`src/rtl/fifo_pin_pkg.sv`:
```
// Shared encodings for the FIFO pin driver: FSM states, command kinds and
// bit positions of the multiplexed io_in/io_out pin fields.
package fifo_pin_pkg;

  typedef logic [2:0] state_t;

  localparam state_t ST_INIT  = 3'd0;
  localparam state_t ST_IDLE  = 3'd1;
  localparam state_t ST_SETUP = 3'd2;
  localparam state_t ST_HIGH  = 3'd3;
  localparam state_t ST_LOW   = 3'd4;

  typedef enum logic [1:0] {
    CMD_RESET,
    CMD_WRITE,
    CMD_READ
  } cmd_kind_e;

  // io_in field positions; [7:2] carries data when write_en, else the command
  localparam int CLK_BIT  = 0;
  localparam int WEN_BIT  = 1;
  localparam int RSTN_BIT = 2;
  localparam int POP_BIT  = 3;
  localparam int PEEK_LSB = 4;
  localparam int DATA_LSB = 2;

  // io_out field positions (data_out shares DATA_LSB)
  localparam int INV_CLK_BIT = 0;
  localparam int EMPTY_N_BIT = 1;

  // Idle-looking FIFO reply: data 0, empty, inv_clk high (fifo clk low)
  localparam logic [7:0] SYNC_RESET_VAL = 8'b0000_0001;

endpackage

```
`src/rtl/fifo_pin_sync.sv`:
```
// Multi-flop synchroniser for the FIFO's io_out pins; resets to the value an
// idle, empty FIFO would present so no spurious link error is seen.
module fifo_pin_sync
  import fifo_pin_pkg::*;
#(
  parameter int SYNC_STAGES = 2
) (
  input  logic       clk,
  input  logic       reset_n,
  input  logic [7:0] raw,
  output logic [7:0] synced
);

  logic [7:0] stage_q [SYNC_STAGES];

  always_ff @(posedge clk) begin
    if (!reset_n) begin
      for (int i = 0; i < SYNC_STAGES; i++) stage_q[i] <= SYNC_RESET_VAL;
    end else begin
      stage_q[0] <= raw;
      for (int i = 1; i < SYNC_STAGES; i++) stage_q[i] <= stage_q[i-1];
    end
  end

  assign synced = stage_q[SYNC_STAGES-1];

endmodule

```
`src/rtl/fifo_pin_driver.sv`:
```
// Host-side driver for the 6-bit FIFO's 8-pin multiplexed interface: turns
// write/read/reset requests into clocked pin transactions and decodes replies.
//
// state | meaning
// ------+-----------------------------------------------------------------
// INIT  | first cycle after reset; launches the FIFO reset transaction
// IDLE  | fifo clk low, neutral bus; accepts reset > write > read
// SETUP | command on bus, fifo clk low; last cycle samples the reply
// HIGH  | fifo clk high (FIFO acts on the rising edge); occupancy updated
// LOW   | fifo clk low with bus held; exit returns to IDLE
module fifo_pin_driver
  import fifo_pin_pkg::*;
#(
  parameter int DEPTH       = 16,
  parameter int SETUP_CYC   = 3,
  parameter int HALF_CYC    = 2,
  parameter int SYNC_STAGES = 2
) (
  input  logic       clk,
  input  logic       reset_n,
  input  logic       wr_valid,
  input  logic [5:0] wr_data,
  output logic       wr_ready,
  input  logic       rd_valid,
  input  logic [3:0] rd_peek,
  input  logic       rd_pop,
  output logic       rd_ready,
  output logic       rsp_valid,
  output logic [5:0] rsp_data,
  output logic       rsp_empty,
  input  logic       fifo_reset_req,
  output logic [4:0] occupancy,
  output logic       link_err,
  output logic [7:0] io_in_o,
  input  logic [7:0] io_out_i
);

  localparam int CNT_MAX = (SETUP_CYC > HALF_CYC) ? SETUP_CYC : HALF_CYC;
  localparam int CNT_W   = $clog2(CNT_MAX + 1);
  localparam logic [CNT_W-1:0] SETUP_LOAD = CNT_W'(SETUP_CYC - 1);
  localparam logic [CNT_W-1:0] HALF_LOAD  = CNT_W'(HALF_CYC - 1);
  localparam logic [CNT_W-1:0] CNT_ONE    = CNT_W'(1);
  localparam logic [4:0]       OCC_FULL   = 5'(DEPTH);

  state_t           state_q;
  logic [CNT_W-1:0] cnt_q;
  cmd_kind_e        cmd_q;
  logic [5:0]       data_q;
  logic [3:0]       peek_q;
  logic             pop_q;
  logic [4:0]       occ_q;
  logic             link_err_q;
  logic             rsp_valid_q;
  logic [5:0]       rsp_data_q;
  logic             rsp_empty_q;

  logic [7:0] io_sync;
  logic [7:0] bus;
  logic       is_idle;
  logic       not_full;
  logic       tc;
  logic       sampled_empty;
  logic       eff_pop;

  fifo_pin_sync #(
    .SYNC_STAGES(SYNC_STAGES)
  ) u_sync (
    .clk    (clk),
    .reset_n(reset_n),
    .raw    (io_out_i),
    .synced (io_sync)
  );

  assign is_idle  = (state_q == ST_IDLE);
  assign not_full = (occ_q < OCC_FULL);
  assign wr_ready = reset_n & is_idle & ~fifo_reset_req & not_full;
  assign rd_ready = reset_n & is_idle & ~fifo_reset_req & ~(wr_valid & not_full);

  assign tc            = (cnt_q == '0);
  assign sampled_empty = ~io_sync[EMPTY_N_BIT];
  // A pop against an empty FIFO is dropped so the edge becomes a no-op
  assign eff_pop       = (cmd_q == CMD_READ) & pop_q & ~sampled_empty;

  always_ff @(posedge clk) begin
    if (!reset_n) begin
      state_q     <= ST_INIT;
      cnt_q       <= '0;
      cmd_q       <= CMD_RESET;
      data_q      <= '0;
      peek_q      <= '0;
      pop_q       <= 1'b0;
      occ_q       <= '0;
      link_err_q  <= 1'b0;
      rsp_valid_q <= 1'b0;
      rsp_data_q  <= '0;
      rsp_empty_q <= 1'b1;
    end else begin
      rsp_valid_q <= 1'b0;
      case (state_q)
        ST_INIT: begin
          cmd_q   <= CMD_RESET;
          peek_q  <= '0;
          pop_q   <= 1'b0;
          cnt_q   <= SETUP_LOAD;
          state_q <= ST_SETUP;
        end
        ST_IDLE: begin
          if (fifo_reset_req) begin
            cmd_q   <= CMD_RESET;
            peek_q  <= '0;
            pop_q   <= 1'b0;
            cnt_q   <= SETUP_LOAD;
            state_q <= ST_SETUP;
          end else if (wr_valid && wr_ready) begin
            cmd_q   <= CMD_WRITE;
            data_q  <= wr_data;
            cnt_q   <= SETUP_LOAD;
            state_q <= ST_SETUP;
          end else if (rd_valid && rd_ready) begin
            cmd_q   <= CMD_READ;
            peek_q  <= rd_peek;
            pop_q   <= rd_pop;
            cnt_q   <= SETUP_LOAD;
            state_q <= ST_SETUP;
          end
        end
        ST_SETUP: begin
          if (tc) begin
            rsp_data_q  <= io_sync[DATA_LSB +: 6];
            rsp_empty_q <= sampled_empty;
            if (!io_sync[INV_CLK_BIT]) link_err_q <= 1'b1;
            if (cmd_q == CMD_READ && sampled_empty) pop_q <= 1'b0;
            case (cmd_q)
              CMD_WRITE: if (not_full) occ_q <= occ_q + 5'd1;
              CMD_READ:  if (eff_pop && occ_q != '0) occ_q <= occ_q - 5'd1;
              default:   occ_q <= '0;
            endcase
            cnt_q   <= HALF_LOAD;
            state_q <= ST_HIGH;
          end else begin
            cnt_q <= cnt_q - CNT_ONE;
          end
        end
        ST_HIGH: begin
          if (tc) begin
            cnt_q   <= HALF_LOAD;
            state_q <= ST_LOW;
          end else begin
            cnt_q <= cnt_q - CNT_ONE;
          end
        end
        ST_LOW: begin
          if (tc) begin
            rsp_valid_q <= (cmd_q == CMD_READ);
            state_q     <= ST_IDLE;
          end else begin
            cnt_q <= cnt_q - CNT_ONE;
          end
        end
        default: state_q <= ST_INIT;
      endcase
    end
  end

  // Bus content depends only on the latched command; fifo clk is the state
  always_comb begin
    bus = '0;
    case (state_q)
      ST_IDLE: bus[RSTN_BIT] = 1'b1;
      ST_SETUP, ST_HIGH, ST_LOW: begin
        bus[CLK_BIT] = (state_q == ST_HIGH);
        case (cmd_q)
          CMD_WRITE: begin
            bus[WEN_BIT]          = 1'b1;
            bus[DATA_LSB +: 6]    = data_q;
          end
          CMD_READ: begin
            bus[RSTN_BIT]         = 1'b1;
            bus[POP_BIT]          = pop_q;
            bus[PEEK_LSB +: 4]    = peek_q;
          end
          default: ;
        endcase
      end
      default: ;
    endcase
  end

  // Reset drives the FIFO-reset command at once, without waiting for an edge
  assign io_in_o   = reset_n ? bus : 8'h00;
  assign occupancy = occ_q;
  assign link_err  = link_err_q;
  assign rsp_valid = rsp_valid_q;
  assign rsp_data  = rsp_data_q;
  assign rsp_empty = rsp_empty_q;

endmodule

```
`config.mk`:
```
export PLATFORM = asap7
export DESIGN_NAME = fifo_pin_driver
export DESIGN_NICKNAME = d
export VERILOG_FILES = /design/src/rtl/fifo_pin_pkg.sv /design/src/rtl/fifo_pin_sync.sv /design/src/rtl/fifo_pin_driver.sv
export SDC_FILE = /design/constraint.sdc
export NUM_CORES = 1
export LEC_CHECK = 0
export BUFFER_PORTS_ARGS = -buffer_cell BUFx2_ASAP7_75t_R
export CORE_MARGIN = 2
export CORE_UTILIZATION = 60
export CORNER = TC
export CTS_CLUSTER_SIZE = 25
export DETAILED_ROUTE_END_ITERATION = 8
export PLACE_DENSITY = 0.83
export SYNTH_ARGS = -nofsm -noshare
export SYNTH_HDL_FRONTEND = slang
export SYNTH_SLANG_ARGS = --single-unit
```
`constraint.sdc`:
```
# times in ps, capacitances in fF
create_clock -name clk -period 600 [get_ports clk]
set_input_delay 180 -clock clk [delete_from_list [all_inputs] [get_ports clk]]
set_output_delay 180 -clock clk [all_outputs]
set_load 1 [all_outputs]
```
==> metrics.yaml, run 1 <==
synth_fp_nets: 269
ant_nets: 0
cts_setup_buffers: 0
rows: 26
num_antenna_cells: 0
cp_data_arrival_time_ps: 337
gp_congestion: 0.573
dr_wl_m3_um: 260
viasPerCell: 6.37
synth_top_cell_area_share_pct: 43.9
yosys_warnings: 1
worst_pin_slew_ps: 139
stdcell_area_sq_um: 37.0
cpMaxStageDelayCell: "DFFHQNx1"
ir_drop_v: 0.00129
path_buf_inv: 3
cts_buffer_depth: 2
first_iter_violations: 67
drv_slew: 0
synthesis.area_sq_um: 31.9
areaGrowthSynthToFinish_pct: 16.2
die_height_um: 11.3
hold_class: "flop to flop"
wl_per_cell_um: 1.70
fin_total_pwr_w: 0.000189
grt_pass1_vias: 2061
synth_cell_types: 29
synth_cells: 243
cap_violations: 0
min_period_over_period_pct: 86.2
dpl_cell_area_sq_um: 36.0
synth_async_sr_flop_share_pct: 0
drc: 0
core_sq_um: 50.8
clockRootBuffer: "BUFx2"
synth_common_cells: "48 x DFFHQNx1, 34 x INVx1, 21 x AND2x2"
num-nets-final: 314
cts_tree: "done"
fin_tns_setup_ps: 0
synth_area_leaders: "DFFHQNx1 44%, OA211x2 5.9%, AND2x2 5.8%, NAND2x1 5.2%, INVx1 4.7%"
max_freq_ghz: 1.93
power_density_nw_per_um2: 5100
grt_max_degree: 43
p_leak_nw: 33.3
clk_latency_ps: 59
track_usage_pct: 5.78
start_util_pct: 62.7
finalCriticalPeriod_ps: 517
end_kind: "primary output"
synth_flop_cell: "DFFHQNx1"
routedLengthm2_um: 230
slowest_delay_ps: 80
postCtsHoldBufs: 0
fin_ws_ps: 82.9
rsz0062_at_grt: "false"
via_count: 2172
ctsHtreeMaxLevel: 2
yosysTopAreaCell: "DFFHQNx1"
cp.required_ps: 420
dp.cells: 333
crit_type: "flop to primary output"
layout-drive-gt1-share_pct: 38.8
grt-ovfl-total: 0
start_kind: "flop"
synthMostInstantiatedCell: "DFFHQNx1"
run_status: "complete, no violations"
slew_headroom_pct: 56.6
design.die.area_sq_um: 127
ys_ff_latch: 48
setup_viol_count_final: 0
critPathTopFamily: "flip-flops"
port-buffer-count: 47
fin_cells: 341
dr.pass1.iters: 3
path_cells: "INVx1 > AND2x2 > OA21x2 > NAND2x1 > INVx1 > AO21x1 > BUFx2"
clkSinkCount: 48
final_hold_viol_count: 0
hpwl_um: 457
grt_pass1_wl_um: 945
cts.reportedPaths.clkPinSlew_ps: 48
cts_resized: 0
wirelength_um: 580
ys_seq_area_share_pct: 43.9
crit_fanout: 7
route.m4.wl_um: 67
crit_top_cell: "INVx1"
post-place-ws_ps: 89.4
die_w_um: 11.3
syn_area_per_cell_sq_um: 0.131
cts_buffers: 5
io_pins: 48
skew_ps: 7.00
## power by group
part           total (W)  internal (W)  leakage, nW  switching, W
registers       0.000102     0.0000989         10.7    0.00000355
logic          0.0000265     0.0000131         21.3     0.0000134
clock network  0.0000598     0.0000270         1.29     0.0000329
## through the flow
| stage | utilization, % | hold slack [ps] |
|---|---|---|
| final | 72.9 | 44.3 |
| after detailed placement | 71.0 | 46.4 |
| after floorplan | - | 45.7 |
| after CTS | 72.9 | 45.1 |
| after global routing | 72.9 | 46.0 |
| after global placement | 71.0 | 46.2 |
## routing by layer
| metal | vias to the layer above | track usage [%] | part of all wire [%] |
|---|---|---|---|
| M5 | 0 | 2.04 | 3.8 |
| M6 | 0 | 0 | 0 |
| M2 | 1137 | 12.3 | 40 |
| M4 | 27 | 3.40 | 12 |
| M7 | - | 0 | 0 |
| M1 | 904 | - | - |
| M3 | 104 | 10.5 | 45 |
## cell families after synthesis
family	Yosys count	share of synthesized area, %
xor+xnor	1	0.503
simple gates	88	25.3
buf+inv	46	7.87
fa+ha+maj	2	1.28
compound gates	58	21.1
flops	48	43.9
## sequential cells by signal (all words and copies together), names as in the netlist
signal and count:
data_q 6, u_sync.stage_q 16, rsp_empty 1, peek_q 4, rsp_valid 1, cnt_q 2
occupancy 5, state_q 3, link_err 1, cmd_q 2, rsp_data 6, pop_q 1
## cell type report
| type | instances | area, sq um |
|---|---|---|
| Sequential cell | 48 | 14.0 |
| Clock inverter | 2 | 0.190 |
| Timing Repair Buffer | 49 | 3.60 |
| Clock buffer | 6 | 0.802 |
| Tap cell | 52 | 1.52 |
| Inverter | 35 | 1.56 |
| Multi-Input combinational cell | 149 | 15.4 |
| Fill cell | 302 | 13.8 |
## worst register-to-register path: cells and delay by family, from the launching register on
family                   cells  stage delay (ps)
AO/OA/AOI/OAI                2               60
adder cells (fa/ha/maj)      2               87
AND/OR/NAND/NOR              2               79
buffers and inverters        3               71
flip-flops                   1               79
## placed cells by master, fill, tap and decap left out, types with 7 or more instances in the layout
master / n
DFFHQNx1: 48
OA21x2: 9
BUFx2: 52
NAND2x1: 19
AOI21x1: 7
AO21x1: 9
AND2x2: 21
AND3x1: 11
NOR2x1: 12
AND4x1: 7
OA211x2: 16
INVx1: 34
## worst paths after layout
path,start,endpoint,slack [ps],cells past startpoint
max,state_q[1],io_in_o[2],83,7
min,u_sync.stage_q[0][0],u_sync.stage_q[0][8],44,1
max reg2reg,cmd_q[1],occupancy[3],225,9
min reg2reg,u_sync.stage_q[0][0],u_sync.stage_q[0][8],44,1
Power figures use the tool's default switching activity.
==> run 2, diff against run 1 <==
ABC_CLOCK_PERIOD_IN_PS = 583   (was not set)
CORE_ASPECT_RATIO = 1.75   (was not set)
CORE_UTILIZATION = 55   (was 60)
PLACE_DENSITY = 0.77   (was 0.83)
clock period = 583 ps   (was 600 ps; I/O delays follow)
==> metrics.yaml, run 2 (same netlist as run 1, synthesis figures left out) <==
run_status: "complete, no violations"
worstHoldPathCells: 1  # unchanged
end_kind: "primary output"
cp.required_ps: 408  # -12 ps
cts_resized: 0  # unchanged
viasPerCell: 6.06  # -4.8%
io_pins: 48  # unchanged
mostFrequentLayoutCell: "BUFx2"
postCtsHoldBufs: 0  # unchanged
ant_nets: 0  # unchanged
mostFrequentLayoutCells: "52 x BUFx2, 48 x DFFHQNx1, 34 x INVx1"
gp_congestion: 0.516  # -10%
grt_pass1_vias: 2059  # -0.097%
fin_tns_setup_ps: 0  # unchanged
skew_ps: 6.29  # -0.710 ps
p_leak_nw: 32.6  # -2.1%
grt_max_degree: 43  # unchanged
finalCriticalPeriod_ps: 506
slew_headroom_pct: 56.3  # -0.35 points
hpwl_um: 461  # +0.83%
layout-drive-gt1-share_pct: 38.5  # -0.21 points
fin_ws_ps: 77.5  # -5.44 ps
largest_reg_flops: 16  # unchanged
final_hold_viol_count: 0  # unchanged
ff2ff_path_depth: 9  # unchanged
rsz0062_at_grt: "false"
grt-ovfl-total: 0  # unchanged
post-place-ws_ps: 86.7  # -2.68 ps
first_iter_violations: 39  # -42%
rows: 36  # +38%
path_cells: "INVx3 > AND2x2 > OA21x2 > NAND2x1 > INVx1 > AO21x1 > BUFx2"
cts.reportedPaths.clkPinSlew_ps: 44  # -4 ps
top_register: "u_sync.stage_q"
start_kind: "flop"
drc: 0  # unchanged
r2r_end: "occupancy[3]"
track_usage_pct: 5.24  # -0.53 points
clk_latency_ps: 57  # -2 ps
drv_slew: 0  # unchanged
setup_viol_count_final: 0  # unchanged
cpMaxStageDelayCell: "DFFHQNx1"
clkSinkCount: 48  # unchanged
via_count: 2182  # +0.46%
stdcell_area_sq_um: 37.2  # +0.43%
r2r_setup_slack_ps: 216  # -9 ps
min_period_over_period_pct: 86.7
ir_drop_v: 0.00319  # +150%
power_density_nw_per_um2: 4670  # -8.4%
slowest_delay_ps: 94  # +14 ps
num_antenna_cells: 0  # unchanged
grt_pass1_wl_um: 955  # +1.1%
crit_fanout: 10  # +3
cp_data_arrival_time_ps: 331  # -6 ps
final_util_pct: 67.5  # -5.4 points
dpl_cell_area_sq_um: 36.7  # +1.8%
num-nets-final: 314  # unchanged
crit_path_end: "io_in_o[2]"
dr.pass1.iters: 2  # -1
core_sq_um: 55.1  # +8.5%
fillCellCount: 304  # +0.66%
hold_class: "flop to flop"
die_w_um: 9.75  # -14%
areaGrowthSynthToFinish_pct: 16.7
cap_violations: 0  # unchanged
crit_type: "flop to primary output"
clockRootBuffer: "BUFx2"
design.die.area_sq_um: 137  # +7.7%
cts_setup_buffers: 0  # unchanged
port-buffer-count: 47  # unchanged
cts_buffer_depth: 2  # unchanged
ctsHtreeMaxLevel: 2  # unchanged
r2r-start: "cmd_q[1]"
die_height_um: 14.1  # +25%
wirelength_um: 588  # +1.4%
max_freq_ghz: 1.98
wl_per_cell_um: 1.63  # -4.0%
startpoint: "state_q[2]"
cts_buffers: 5  # unchanged
start_util_pct: 57.8  # -4.9 points
cts_tree: "done"
worst_pin_slew_ps: 140  # +1.11 ps
-- run 2: changes by cell type in the layout (fill, tap and decap cells not counted) --
cell and change:
INVx3 +1, BUFx24 -1, BUFx6f +1, BUFx3 -1, INVx6 -1
-- run 2: worst min path at each step --
stage / startpoint / end / slack, ps
finish: u_sync.stage_q[0][6] / u_sync.stage_q[0][14] / 45
floorplan: u_sync.stage_q[0][0] / u_sync.stage_q[0][8] / 46
detailed placement: u_sync.stage_q[0][0] / u_sync.stage_q[0][8] / 47
global placement: u_sync.stage_q[0][0] / u_sync.stage_q[0][8] / 46
global route: u_sync.stage_q[0][6] / u_sync.stage_q[0][14] / 45
CTS: u_sync.stage_q[0][6] / u_sync.stage_q[0][14] / 44
-- run 2: routing by layer --
metal  wire, um  up-vias  GRT usage [%]
M1            -      903              -
M4           46       35           2.30
M3          302      105           11.1
M5           33        0           2.29
M2          205     1139           9.78
M6            0        0              0
M7            0        -              0
-- run 2: final cells by class --
type                       instances  area [sq um]  area share [%]
clock buffer                       5         0.365           0.980
multi-input combinational        149          15.4            41.3
tap                               72          2.10            5.64
inverter                          35          1.56            4.19
sequential                        48          14.0            37.6
clock inverter                     2         0.146           0.392
timing repair buffer              49          3.66            9.84
-- run 2: power by group --
| group | internal (W) | switching (W) | total, W |
|---|---|---|---|
| Combinational | 0.0000136 | 0.0000138 | 0.0000274 |
| Sequential | 0.000102 | 0.00000361 | 0.000105 |
| Clock | 0.0000103 | 0.0000305 | 0.0000408 |
| Total | 0.000126 | 0.0000479 | 0.000174 |
-- run 2: critical path, delay by kind of cell, from the launching register on --
kind                   cells  cell delay (ps)
flip-flops                 1               94
AND/OR/NAND/NOR            2               67
buffers and inverters      3               56
AO/OA/AOI/OAI              2               53
-- run 2: stage by stage --
step | total power (W) | hold WS [ps] | std cells
after floorplan | 0.000131 | 45.7 | 243
after global placement | 0.000137 | 46.0 | 353
after detailed placement | 0.000137 | 47.5 | 353
after CTS | 0.000174 | 44.2 | 360
after global routing | 0.000179 | 45.2 | 360
final | 0.000174 | 44.7 | 360
==> run 3, diff against run 2 <==
ABC_AREA = 1   (was not set)
==> metrics.yaml, run 3 <==
run_status: "complete, no violations"
wl_per_cell_um: 1.57  # -3.8%
first_iter_violations: 39  # unchanged
routedLengthm2_um: 213  # +3.9%
slew_headroom_pct: 61.8  # +5.5 points
areaGrowthSynthToFinish_pct: 17.0
top_register: "u_sync.stage_q"
synth_area_leaders: "DFFHQNx1 41%, INVx1 6.6%, AOI21x1 6.5%, OAI21x1 6.5%, NOR2x1 5.4%"
crit_top_cell: "NOR2x1"
port-buffer-count: 47  # unchanged
track_usage_pct: 5.42  # +0.18 points
num_antenna_cells: 0  # unchanged
grt_pass1_wl_um: 1010  # +6.0%
hold_class: "flop to flop"
core_sq_um: 60.4  # +9.6%
drv_slew: 0  # unchanged
setup_viol_count_final: 0  # unchanged
final_hold_viol_count: 0  # unchanged
max_freq_ghz: 1.90  # -3.9%
path_buf_inv: 3  # unchanged
ir_drop_v: 0.00500  # +57%
yosys.area_share.adder_pct: 1.19  # -0.091 points
fin_tns_setup_ps: 0  # unchanged
synth_common_cells: "52 x INVx1, 48 x DFFHQNx1, 21 x NOR2x1"
regArea_sq_um: 14.0  # unchanged
cts_buffers: 5  # unchanged
cap_violations: 0  # unchanged
hpwl_um: 496  # +7.7%
design.die.area_sq_um: 144  # +5.0%
cts_resized: 0  # unchanged
grt_pass1_vias: 2195  # +6.6%
yosys.area_share.simple_pct: 25.1  # -0.27 points
route.m4.wl_um: 37  # -20%
gp_congestion: 0.492  # -4.6%
min_period_over_period_pct: 90.2  # +3.5 points
clk_latency_ps: 59  # +2 ps
dp.cells: 384  # +8.8%
cts_setup_buffers: 0  # unchanged
synthMostInstantiatedCell: "INVx1"
cts_buffer_depth: 2  # unchanged
cts_tree: "done"
dr.pass1.iters: 2  # unchanged
cp_data_arrival_time_ps: 351  # +20 ps
viasPerCell: 5.75  # -5.2%
multiInputGateArea_sq_um: 17.4  # +13%
cp.required_ps: 408  # about the same
start_kind: "flop"
synth_top_cell_area_share_pct: 40.8  # -3.1 points
synth_async_sr_flop_share_pct: 0  # unchanged
num-nets-final: 341  # +8.6%
synthesis.area_sq_um: 34.3  # +7.6%
slowest_delay_ps: 87  # -8 ps
cpMaxStageDelayCell: "DFFHQNx1"
wirelength_um: 616  # +4.8%
postCtsHoldBufs: 0  # unchanged
synth_comb_area_leader: "simple AND/OR/NAND/NOR gates"
ys_ff_latch: 48  # unchanged
synth_flop_cell: "DFFHQNx1"
via_count: 2253  # +3.3%
start_util_pct: 56.8  # -1.0 points
ctsHtreeMaxLevel: 2  # unchanged
dr_wl_m3_um: 319  # +5.6%
dpl_cell_area_sq_um: 39.5  # +7.7%
grt-ovfl-total: 0  # unchanged
fin_total_pwr_w: 0.000272  # +57%
grt_max_degree: 29  # -33%
critPathTopFamily: "flip-flops"
worst_pin_slew_ps: 122  # -17.6 ps
cts.reportedPaths.clkPinSlew_ps: 48  # +4 ps
syn_area_per_cell_sq_um: 0.128  # -2.0%
clockRootBuffer: "BUFx2"
crit_type: "flop to primary output"
ant_nets: 0  # unchanged
synth_compound_area_share_pct: 23.4  # +2.3 points
ys_seq_area_share_pct: 40.8  # -3.1 points
synth_cells: 267  # +9.9%
mostFrequentLayoutCells: "52 x INVx1, 52 x BUFx2, 48 x DFFHQNx1"
layout-drive-gt1-share_pct: 32.0  # -6.6 points
end_kind: "primary output"
clkSinkCount: 48  # unchanged
fin_ws_ps: 57.2  # -20.3 ps
rsz0062_at_grt: "false"
die_height_um: 14.4  # +2.7%
rows: 38  # +5.6%
io_pins: 48  # unchanged
skew_ps: 5.90  # -0.388 ps
synth_cell_types: 26  # -10%
fin_cells: 392  # +8.9%
yosys_warnings: 1  # unchanged
path_cells: "INVx1 > OA21x2 > NOR2x1 > NAND2x1 > NOR2x1 > INVx2 > OAI22x1 > BUFx2"
drc: 0  # unchanged
die_w_um: 9.97  # +2.2%
finalCriticalPeriod_ps: 526  # +20.3 ps
synth_fp_nets: 293  # +8.9%
synthXorXnorAreaFrac_pct: 0.935  # +0.43 points
crit_fanout: 6  # -4
stdcell_area_sq_um: 40.1  # +7.9%
fillCellCount: 343  # +13%
power_density_nw_per_um2: 6780  # +45%
p_leak_nw: 33.4  # +2.6%
yosysTopAreaCell: "DFFHQNx1"
post-place-ws_ps: 75.7  # -10.9 ps
largest_reg_flops: 16  # unchanged
## run 3: logic make-up after synthesis
group / count (synthesis)
fa+ha+maj: 2
xor+xnor: 2
simple gates: 85
buf+inv: 61
flops: 48
compound gates: 69
## run 3: final timing paths
| kind | from | end | slack [ps] | cells after the start |
|---|---|---|---|---|
| max | state_q[0] | io_in_o[7] | 57 | 8 |
| min | u_sync.stage_q[0][6] | u_sync.stage_q[0][14] | 44 | 1 |
| max reg2reg | cmd_q[0] | occupancy[3] | 229 | 10 |
| min reg2reg | u_sync.stage_q[0][6] | u_sync.stage_q[0][14] | 44 | 1 |
## run 3: final cells by class
| cell class | count | area share, % |
|---|---|---|
| tap | 76 | 5.52 |
| timing repair buffer | 49 | 8.97 |
| inverter | 53 | 5.81 |
| clock inverter | 3 | 0.690 |
| sequential | 48 | 34.9 |
| multi-input combinational | 158 | 43.2 |
| clock buffer | 5 | 0.908 |
## run 3: stage by stage
step | utilization (%) | hold slack [ps]
floorplan | - | 45.7
global placement | 65.4 | 47.2
global route | 66.5 | 46.5
CTS | 66.5 | 44.2
detailed placement | 65.4 | 47.6
finish | 66.5 | 43.7
## run 3: routing by layer
metal | vias to the layer above | track usage (%) | part of all wire (%)
M3 | 95 | 11.7 | 52
M6 | 0 | 0 | 0
M7 | - | 0 | 0
M1 | 941 | - | -
M4 | 41 | 1.80 | 6.0
M2 | 1176 | 9.85 | 35
M5 | 0 | 2.99 | 7.6
## run 3: power by group
part | internal, W | switching [W]
Sequential | 0.000117 | 0.0000112
Clock | 0.0000119 | 0.0000341
Combinational | 0.0000428 | 0.0000554
Total | 0.000172 | 0.000101
